--- src/rtl/pipe_stage_skid_reg.sv ---
// Inter-stage pipeline register with valid/ready handshake and a 2-entry skid buffer.
// Invalid entries are zeroed so bubbles never assert control; idle cycles are counted.
`timescale 1ns/1ps
module pipe_stage_skid_reg #(
  parameter int CTRL_W = 8,
  parameter int DATA_W = 128,
  parameter int CNT_W  = 16
) (
  input  logic              clk,
  input  logic              rst,
  input  logic              flush,
  input  logic              in_valid,
  output logic              in_ready,
  input  logic [CTRL_W-1:0] in_ctrl,
  input  logic [DATA_W-1:0] in_data,
  output logic              out_valid,
  input  logic              out_ready,
  output logic [CTRL_W-1:0] out_ctrl,
  output logic [DATA_W-1:0] out_data,
  output logic [CNT_W-1:0]  bubble_cnt
);

  typedef enum logic [1:0] {
    ST_EMPTY = 2'd0,
    ST_ONE   = 2'd1,
    ST_FULL  = 2'd2
  } state_t;

  localparam logic [CNT_W-1:0] CNT_ONE = {{(CNT_W-1){1'b0}}, 1'b1};
  localparam logic [CNT_W-1:0] CNT_MAX = {CNT_W{1'b1}};

  state_t              state_r, state_s;
  logic                main_valid_r;
  logic                in_ready_r;
  logic [CTRL_W-1:0]   main_ctrl_r, skid_ctrl_r;
  logic [DATA_W-1:0]   main_data_r, skid_data_r;
  logic [CNT_W-1:0]    bubble_cnt_r;
  logic                acc_s, dq_s;
  logic                load_main_in_s, load_main_skid_s, load_skid_s, clear_main_s;

  assign acc_s = in_valid & in_ready_r;
  assign dq_s  = main_valid_r & out_ready;

  // Next-state and storage-steering decode; flush dominates any handshake.
  always_comb begin
    state_s          = state_r;
    load_main_in_s   = 1'b0;
    load_main_skid_s = 1'b0;
    load_skid_s      = 1'b0;
    clear_main_s     = 1'b0;
    if (flush) begin
      state_s      = ST_EMPTY;
      clear_main_s = 1'b1;
    end else begin
      case (state_r)
        ST_EMPTY: begin
          if (acc_s) begin
            state_s        = ST_ONE;
            load_main_in_s = 1'b1;
          end else begin
            state_s = ST_EMPTY;
          end
        end
        ST_ONE: begin
          if (acc_s && dq_s) begin
            load_main_in_s = 1'b1;
          end else if (acc_s) begin
            state_s     = ST_FULL;
            load_skid_s = 1'b1;
          end else if (dq_s) begin
            state_s      = ST_EMPTY;
            clear_main_s = 1'b1;
          end else begin
            state_s = ST_ONE;
          end
        end
        ST_FULL: begin
          if (dq_s) begin
            state_s          = ST_ONE;
            load_main_skid_s = 1'b1;
          end else begin
            state_s = ST_FULL;
          end
        end
        default: begin
          state_s      = ST_EMPTY;
          clear_main_s = 1'b1;
        end
      endcase
    end
  end

  // State register plus registered valid/ready flags derived from the next state.
  always_ff @(posedge clk) begin
    if (rst) begin
      state_r      <= ST_EMPTY;
      main_valid_r <= 1'b0;
      in_ready_r   <= 1'b1;
    end else begin
      state_r      <= state_s;
      main_valid_r <= (state_s != ST_EMPTY);
      in_ready_r   <= (state_s != ST_FULL);
    end
  end

  // Main entry; cleared whenever it goes invalid so outputs are zero during bubbles.
  always_ff @(posedge clk) begin
    if (rst) begin
      main_ctrl_r <= '0;
      main_data_r <= '0;
    end else if (load_main_in_s) begin
      main_ctrl_r <= in_ctrl;
      main_data_r <= in_data;
    end else if (load_main_skid_s) begin
      main_ctrl_r <= skid_ctrl_r;
      main_data_r <= skid_data_r;
    end else if (clear_main_s) begin
      main_ctrl_r <= '0;
      main_data_r <= '0;
    end else begin
      main_ctrl_r <= main_ctrl_r;
      main_data_r <= main_data_r;
    end
  end

  // Skid entry absorbs the one beat accepted while downstream stalls.
  always_ff @(posedge clk) begin
    if (rst) begin
      skid_ctrl_r <= '0;
      skid_data_r <= '0;
    end else if (load_skid_s) begin
      skid_ctrl_r <= in_ctrl;
      skid_data_r <= in_data;
    end else begin
      skid_ctrl_r <= skid_ctrl_r;
      skid_data_r <= skid_data_r;
    end
  end

  // Saturating count of cycles presenting a bubble downstream.
  always_ff @(posedge clk) begin
    if (rst) begin
      bubble_cnt_r <= '0;
    end else if (!main_valid_r && (bubble_cnt_r != CNT_MAX)) begin
      bubble_cnt_r <= bubble_cnt_r + CNT_ONE;
    end else begin
      bubble_cnt_r <= bubble_cnt_r;
    end
  end

  assign in_ready   = in_ready_r;
  assign out_valid  = main_valid_r;
  assign out_ctrl   = main_ctrl_r;
  assign out_data   = main_data_r;
  assign bubble_cnt = bubble_cnt_r;

endmodule
--- config.mk ---
export PLATFORM = ihp-sg13g2
export DESIGN_NAME = pipe_stage_skid_reg
export DESIGN_NICKNAME = d
export VERILOG_FILES = /design/src/rtl/pipe_stage_skid_reg.sv
export SDC_FILE = /design/constraint.sdc
export NUM_CORES = 1
export LEC_CHECK = 0
export BUFFER_PORTS_ARGS = -buffer_cell sg13g2_buf_1
export CAP_MARGIN = 25
export CORE_AREA = 24 24 271 274
export DETAILED_ROUTE_END_ITERATION = 8
export DIE_AREA = 0 0 295 298
export GPL_ROUTABILITY_DRIVEN = 0
export PLACE_DENSITY = 0.73
export SLEW_MARGIN = 5
export SYNTH_ARGS = -nofsm -noshare
export SYNTH_HDL_FRONTEND = slang
export SYNTH_SLANG_ARGS = --single-unit
export TNS_END_PERCENT = 1
--- constraint.sdc ---
create_clock -name clk -period 1.6 [get_ports clk]
set_clock_uncertainty 0.15 [all_clocks]
set_input_delay 0.16 -clock clk [delete_from_list [all_inputs] [get_ports clk]]
set_output_delay 0.16 -clock clk [all_outputs]
set_load 0.02 [all_outputs]
==> results of run 1 <==
[how the worst min path moves through the flow]
stage | from | end | slack [ps] | cells past startpoint
floorplan | in_ctrl[7] | skid_ctrl_r[7] | 120 | 2
global placement | skid_data_r[45] | skid_data_r[45] | 130 | 2
detailed placement | skid_data_r[11] | skid_data_r[11] | 140 | 2
CTS | in_valid | state_r[0] | 50 | 4
global route | in_valid | in_ready | 80 | 4
finish | in_valid | state_r[1] | 100 | 5
[stage by stage]
stage	hold slack, ps	cells	util, %	setup WS, ps
2_1_floorplan	116	1780	-	246
3_3_place_gp	135	2185	50.1	83.1
3_5_place_dp	140	2186	50.1	-62.5
4_1_cts	50.9	2376	57.2	1.54
5_1_grt	82.1	2378	57.3	4.85
6_report	102	2378	57.3	65.9
[metal layers]
metal   GRT usage, %  share of wire (%)
Metal5             0              0.050
Metal4         0.450                4.1
Metal3          13.8                 41
Metal2          24.9                 55
[cells in the mapped netlist, drive strengths merged, types with 3 or more instances]
| library cell | n |
|---|---|
| nand2 | 417 |
| dfrbpq | 292 |
| nand3 | 276 |
| a21oi | 150 |
| buf | 142 |
| nand4 | 140 |
| nor3 | 12 |
| nor2 | 10 |
| inv | 9 |
| o21ai | 7 |
| nor2b | 6 |
| and2 | 3 |
| mux2 | 3 |
| nand2b | 3 |
| nor4 | 3 |
| or3 | 3 |
[cells in the final DEF, fill, tap and decap left out, types with 2 or more instances in the layout]
cell type,count
nor3_2,2
nand3_1,276
buf_8,37
a221oi_1,2
nand2_1,416
buf_16,40
tiehi,292
inv_1,9
o21ai_1,7
dfrbpq_1,292
and2_1,3
buf_2,49
nand3b_1,2
nor4_2,3
buf_1,456
nor2_1,10
nor2b_1,6
or2_1,2
dlygate4sd3_1,140
nor3_1,10
a21o_1,2
a21oi_1,119
or3_1,3
a21oi_2,31
nand2b_1,3
buf_4,17
mux2_1,3
nand4_1,140
[critical path: stages]
cell	delay [ps]
dlygate4sd3_1	340
buf_1	110
buf_2	160
buf_1	190
buf_1	160
buf_1	170
buf_1	200
a21oi_1	80
[power groups by stage]
| stage | combinational (mW) | clock [mW] | sequential [mW] |
|---|---|---|---|
| finish | 1.12 | 6.26 | 10.2 |
| global route | 1.22 | 6.57 | 10.2 |
| CTS | 1.09 | 6.30 | 10.2 |
| detailed placement | 0.875 | 0 | 10.2 |
| global placement | 0.865 | 0 | 10.2 |
| floorplan | 0.424 | 0 | 10.3 |
[registers in the layout, summed over array words and instances, names as in the netlist]
name and count:
skid_data_r 128, in_ready 1, skid_ctrl_r 8, bubble_cnt 16
out_data 128, state_r 2, out_valid 1, out_ctrl 8
[logic make-up (layout without fill, tap and decap cells)]
logic type             after synthesis  in the layout
AOI/OAI and AO/OA                  162            162
buffers and inverters              151            749
DFF                                292            292
muxes                                3              3
other                                1            292
and+or+nand+nor                    880            880
[area by class of cell]
cell class | count | area, sq um | share of cell area, %
clock inverter | 1 | 10.9 | 0.0314
multi-input combinational | 1045 | 9260 | 26.7
inverter | 9 | 49.0 | 0.141
clock buffer | 49 | 2030 | 5.84
sequential | 292 | 14300 | 41.2
timing repair buffer | 690 | 6950 | 20.0
tie | 292 | 2120 | 6.10
[what timing repair did]
item / CTS / global route
setup buffers: 0 / 2
pin swaps: 0 / 3
hold buffers: 140 / 0
endpoints found under the hold margin: 275 / 0
setup endpoints to repair: 8 / 72
gates resized for setup: 1 / 9
==> out/qor.txt, run 1 <==
Status: completed
Cell Rows: 65
Detail Route Metal3 WL: 26.7 mm
Total CTS buffers: 46
Max Slew Vio Count: 0
Starting density of the core: 41.7%
Crit path capture: skid_data_r[34]
CP required: 1630 ps
Vias in the first global route: 13800
Max-cap violation count: 0
Final HPWL DP: 49.4 mm
Seq pwr share: 57.9%
Die width: 295 um
Clock buffer depth: 3
Area leader, netlist: dfrbpq_1
Synth Register Bits: 292
Synth Warn #: 1
Metal2 WL: 36.1 mm
RSZ-0062 raised after global routing: false
Largest cells by area after synthesis: dfrbpq_1, nand2_1, nand3_1, nand4_1, a21oi_1
Final ANT Viol Nets: 0
TritonCTS sink count: 292
Residual DRC: 0
WS Path Type: input pin to register
CTS tree: done
Final instance area: 0.0347 sq mm
Die footprint: 0.0879 sq mm
Syn Inst Count: 1489
CP arrival: 1560 ps
Post-synthesis mux area share: 0.215%
Simple-Gate Fraction of Synth Area: 29.9%
Final period utilization: 95.9%
Fin crit period: 1530 ps
Mapped cell area: 0.0253 sq mm
Pin count of the biggest net entering global routing: 9
Die H: 298 um
Critical path capture point type: register
Area of the core: 0.0606 sq mm
Latest clock arrival within the worst-skew pair: 310 ps
Register area share after synthesis: 56.6%
Pre-Repair DR Iteration Count: 5
Initial antenna violation count: 0
TNS Setup: 0 ps
Port bufs: 294
Share of layout cells above drive strength 1: 7.61%
R2R depth: 8
Sw frac: 16.8%
Detailed Route Iter0 Violations: 947
Final hold viol count: 0
Slew margin rel.: 87.4%
Pint: 14.6 mW
Clock share of power: 35.7%
Metal4 wire length: 2.68 mm
Sw Pwr: 2.94 mW
Crit path max fanout: 8
Mapped Avg Cell Area: 17.0 sq um
Pwr Total: 17.5 mW
Clock-pin slew on the worst setup and hold paths: 30 ps
# setup viols final: 0
Via/cell ratio: 5.70
CTS H-Tree Depth: 3
Worst Max-Slew Pin Slew: 316 ps
Post-synth top area share: 56.6%
Peak supply drop: 20.3 mV
WL/cell: 27.6 um
Antenna Cells: 0
Number of fill cells: 3185
Leak: 1850 nW
RR Endpoint: skid_data_r[71]
Gr ovfl total: 0
Via count: 13600
Well-Tap Cells: 0
R2R Setup Slk: 80 ps
Max Clock Freq: 652 MHz
P per Cell Area: 505 mW/mm^2
Combinational power share: 6.4%
GRT Util Overall: 9.51%
XOR/XNOR Fraction of Synth Area: 0%
Largest family of logic cells by synthesized area: simple AND/OR/NAND/NOR gates
Netlist cell types: 32
Synthesis-to-layout area growth: 37.4%
Post-synthesis compound-gate area fraction: 6.54%
CP startpoint kind: input pin
Pins over their fanout limit: 0
Clk root buf: buf_8
Post-Route WL: 65.5 mm
Top_reg_cell synth: dfrbpq_1
CP Launch Point: rst
Reg-to-Reg Start: in_ready
Area post-placement: 0.0304 sq mm
Layout Nets: 2517
Global-route wire length before repair: 98.5 mm
Hold Crit Class: input pin to register
Boundary Pins: 295
Note: power is estimated with default switching activity, not from simulation.
==> run 2, diff against run 1 <==
- SETUP_SLACK_MARGIN: not set -> 0.2
==> out/qor.txt, run 2 (same netlist as run 1, synthesis figures left out) <==
GRT Util Overall: 9.49%
Pins over their fanout limit: 0
Post-Route WL: 65.8 mm
Most frequent cells in the layout: buf_1, nand2_1, tiehi
WL/cell: 27.6 um
CTS H-Tree Depth: 3
Reg-to-Reg Start: state_r[1]
Sw frac: 16.7%
Critical path capture point type: register
R2R Setup Slk: 210 ps
Peak supply drop: 20.5 mV
Leak: 1840 nW
Max Clock Freq: 719 MHz
Pin count of the biggest net entering global routing: 9
Highest routed layer: Metal5
Antenna Cells: 0
Clock buffer depth: 3
CP arrival: 1420 ps
Hold Crit Class: input pin to register
Clock-pin slew on the worst setup and hold paths: 30 ps
Final instance area: 0.0351 sq mm
Initial antenna violation count: 0
CP startpoint kind: register
Final ANT Viol Nets: 0
Fin crit period: 1390 ps
CP Launch Point: state_r[1]
Max Slew Vio Count: 0
Die H: 298 um
Status: completed
Gr ovfl total: 0
Synthesis-to-layout area growth: 38.8%
Sw Pwr: 2.94 mW
Hold_sp: out_ready
Port bufs: 294
Pre-Repair DR Iteration Count: 5
Metal4 wire length: 2.88 mm
Seq pwr share: 57.9%
CP required: 1630 ps
RSZ-0062 raised after global routing: true
Share of layout cells above drive strength 1: 9.56%
# setup viols final: 0
Via count: 13600
TritonCTS sink count: 292
Util after Layout: 57.8%
Clk root buf: buf_8
Area post-placement: 0.0304 sq mm
Area of the core: 0.0606 sq mm
Crit path max fanout: 8
Total CTS buffers: 46
Worst setup margin: 209 ps
Number of fill cells: 3165
Die width: 295 um
Via/cell ratio: 5.70
Final hold viol count: 0
Dpl ws: -62.5 ps
Die footprint: 0.0879 sq mm
Worst Max-Slew Pin Slew: 276 ps
WS Path Type: register to register
Well-Tap Cells: 0
Pint: 14.6 mW
Vias in the first global route: 13800
Commonest non-fill, non-tap cell in the layout: buf_1
Layout Nets: 2523
Global-route wire length before repair: 98.3 mm
Starting density of the core: 41.7%
Residual DRC: 0
Detail Route Metal3 WL: 26.7 mm
Slew margin rel.: 89.0%
Clock share of power: 35.6%
CTS tree: done
Cell Rows: 65
Metal2 WL: 36.2 mm
Max-cap violation count: 0
Final HPWL DP: 49.4 mm
Latest clock arrival within the worst-skew pair: 310 ps
P per Cell Area: 501 mW/mm^2
Detailed Route Iter0 Violations: 919
Final period utilization: 86.9%
Boundary Pins: 295
Combinational power share: 6.5%
run 2: changes by cell type in the layout (fill, tap and decap cells not counted), moves of 2 or more:
cell | before | now
buf_8 | 37 | 46
buf_2 | 49 | 64
a21oi_2 | 31 | 33
nand2_2 | 1 | 3
dfrbpq_1 | 292 | 289
a21oi_1 | 119 | 117
nand2_1 | 416 | 414
buf_4 | 17 | 32
dfrbpq_2 | 0 | 3
buf_1 | 456 | 424
run 2: critical path, stage by stage, from the launching register on:
cell      delay (ps)
dfrbpq_1         180
nand3b_1         160
buf_2            130
or4_1            190
buf_8            120
buf_2            120
buf_4            110
nand2_1           50
a21oi_1           70
run 2: worst paths after layout:
path,endpoint,cells past startpoint
max,skid_data_r[58],8
min,out_valid,4
max reg2reg,skid_data_r[58],8
min reg2reg,skid_data_r[96],2
run 2: through the flow:
stage / power [mW] / std cells / hold slack, ps / setup TNS, ps
2_1_floorplan: 10.7 / 1780 / 116 / 0
3_3_place_gp: 11.1 / 2185 / 135 / 0
3_5_place_dp: 11.1 / 2186 / 140 / -545
4_1_cts: 17.6 / 2380 / 5.05 / 0
5_1_grt: 18.0 / 2384 / 48.1 / 0
6_report: 17.6 / 2384 / 60.6 / 0
run 2: what timing repair did:
action | CTS | global route
setup buffers | 5 | 4
hold buffers | 139 | 0
pin swaps | 4 | 9
setup endpoints to repair | 209 | 269
hold endpoints to repair | 275 | 0
gates resized for setup | 13 | 73
run 2: power by group through the flow:
stage          Clock [mW]  Combinational [mW]  Sequential [mW]
2_1_floorplan           0               0.424             10.3
5_1_grt              6.57                1.25             10.2
6_report             6.25                1.15             10.2
3_5_place_dp            0               0.875             10.2
3_3_place_gp            0               0.865             10.2
4_1_cts              6.30                1.09             10.2
run 2: routing by layer:
layer | track usage, % | vias to the layer above
Metal1 | - | 6920
Metal2 | 24.8 | 6227
Metal3 | 13.8 | 448
Metal4 | 0.406 | 3
Metal5 | 0 | -
run 2: area by class of cell:
| class | instances | area, sq um | area share, % |
|---|---|---|---|
| clock buffers | 49 | 2030 | 5.78 |
| multi-input cells | 1045 | 9280 | 26.5 |
| flip-flops and latches | 292 | 14300 | 40.8 |
| tie cells | 292 | 2120 | 6.04 |
| repair buffers | 696 | 7260 | 20.7 |
| inverters | 9 | 49.0 | 0.140 |
| clock inverters | 1 | 10.9 | 0.0310 |
==> run 3, diff against run 2 <==
- CTS_BUF_LIST: not set -> sg13g2_buf_2
==> out/qor.txt, run 3 (same netlist as run 1, synthesis figures left out) <==
Residual DRC: 0
Area post-placement: 0.0304 sq mm
P per Cell Area: 404 mW/mm^2
Hold_ws: 86.0 ps
Status: complete, but fails checks
CTS tree: done
Metal4 wire length: 5.04 mm
Die footprint: 0.0879 sq mm
Hold Crit Class: input pin to register
CP required: 1830 ps
Leak: 1780 nW
CP arrival: 1640 ps
RR Endpoint: out_data[13]
Critical path capture point type: register
Endpoint, Worst Hold: skid_data_r[113]
Clock buffer depth: 3
TNS Setup: 0 ps
TritonCTS sink count: 292
Antenna Cells: 0
Via count: 14900
Max Slew Vio Count: 0
Dpl ws: -62.5 ps
Total CTS buffers: 88
Max Clock Freq: 706 MHz
Hold Path Stages: 4
Most used cell, CP: buf_1
Boundary Pins: 295
Slew margin rel.: 90.1%
Cell Chain, Critical Path: dlygate4sd3_1 -> buf_1 -> buf_1 -> buf_1 -> buf_1 -> buf_1 -> buf_1 -> a21oi_1
Latest clock arrival within the worst-skew pair: 530 ps
Pwr Total: 14.6 mW
Metal2 WL: 39.1 mm
CTS H-Tree Depth: 4
Die width: 295 um
Fin crit period: 1420 ps
Vias in the first global route: 14100
# setup viols final: 0
Share of layout cells above drive strength 1: 11.1%
Clock-pin slew on the worst setup and hold paths: 40 ps
Gr ovfl total: 0
Peak supply drop: 10.8 mV
Detail Route Metal3 WL: 28.2 mm
Starting density of the core: 41.7%
Layout Nets: 2691
RSZ-0062 raised after global routing: true
R2R Setup Slk: 200 ps
Crit path largest cell delay: 340 ps
Reg-to-Reg Start: in_ready
Clk root buf: buf_2
Number of fill cells: 3058
WL/cell: 28.0 um
Final ANT Viol Nets: 0
CP max stage cell: dlygate4sd3_1
Commonest non-fill, non-tap cell in the layout: buf_1
Util after Layout: 59.7%
Final hold viol count: 0
Max-cap violation count: 0
Worst Max-Slew Pin Slew: 249 ps
Cell Rows: 65
Via/cell ratio: 5.75
GRT Util Overall: 9.52%
CP startpoint kind: input pin
Port bufs: 294
Detailed Route Iter0 Violations: 1147
Area of the core: 0.0606 sq mm
Pre-Repair DR Iteration Count: 6
Pin count of the biggest net entering global routing: 17
Pins over their fanout limit: 1
Initial antenna violation count: 0
Most frequent cells in the layout: buf_1, nand2_1, tiehi
Well-Tap Cells: 0
Non-Filler Instances: 2584
Hold_sp: in_data[113]
Final instance area: 0.0362 sq mm
Die H: 298 um
Failing checks: fanout limit
Crit path max fanout: 8
R2R depth: 8
Post-Route WL: 72.4 mm
Final HPWL DP: 49.4 mm
WS Path Type: input pin to register
Global-route wire length before repair: 98.4 mm
Inst Count DP: 2186
Synthesis-to-layout area growth: 43.2%
Final period utilization: 88.5%
Worst setup margin: 184 ps
-- run 3: cell count changes in the layout (fill, tap and decap cells not counted), moves of 3 or more --
cell,change
buf_4,+6
buf_8,-7
dfrbpq_2,+3
dlygate4sd3_1,+125
inv_1,+26
dfrbpq_1,-3
a21oi_1,-3
buf_16,-40
buf_1,-4
a21oi_2,+3
buf_2,+94
-- run 3: metal layers --
layer / vias up / share of wire (%) / track usage (%)
Metal3: 710 / 39 / 14.1
Metal5: - / 0.021 / 0
Metal2: 6865 / 54 / 24.7
Metal1: 7273 / - / -
Metal4: 4 / 7.0 / 0.324
-- run 3: layout make-up --
| class | instances | area (sq um) | share of cell area (%) |
|---|---|---|---|
| flip-flops and latches | 292 | 14300 | 39.6 |
| repair buffers | 822 | 9380 | 25.9 |
| multi-input cells | 1045 | 9300 | 25.7 |
| tie cells | 292 | 2120 | 5.86 |
| clock buffers | 97 | 880 | 2.43 |
| clock inverters | 27 | 149 | 0.411 |
| inverters | 9 | 49.0 | 0.135 |
-- run 3: what timing repair did --
action                     CTS  global route
pin swaps                    3            12
hold endpoints to repair   278           156
hold buffers               147           117
setup endpoints to repair  211           276
gates resized for setup     11            89
gates cloned                 0             0
setup buffers                6             4
-- run 3: how the worst max path moves through the flow --
stage,endpoint,depth (start not counted),startpoint,slack [ps]
final,skid_data_r[20],8,rst,180
after global routing,out_data[13],8,state_r[1],50
after CTS,out_data[40],8,in_ready,130
after detailed placement,skid_data_r[0],9,in_valid,-60
after global placement,out_data[71],8,state_r[1],80
after floorplan,bubble_cnt[12],6,bubble_cnt[2],250
-- run 3: power by group --
part	internal (mW)	total [mW]	switching (mW)
registers	10.0	10.1	0.0660
logic	0.650	1.36	0.707
clock network	1.24	3.16	1.93
total	11.9	14.6	2.70
-- run 3: critical path, delay by kind of cell --
family	cells	cell delay [ps]
compound gates	1	60
buf+inv	7	1400
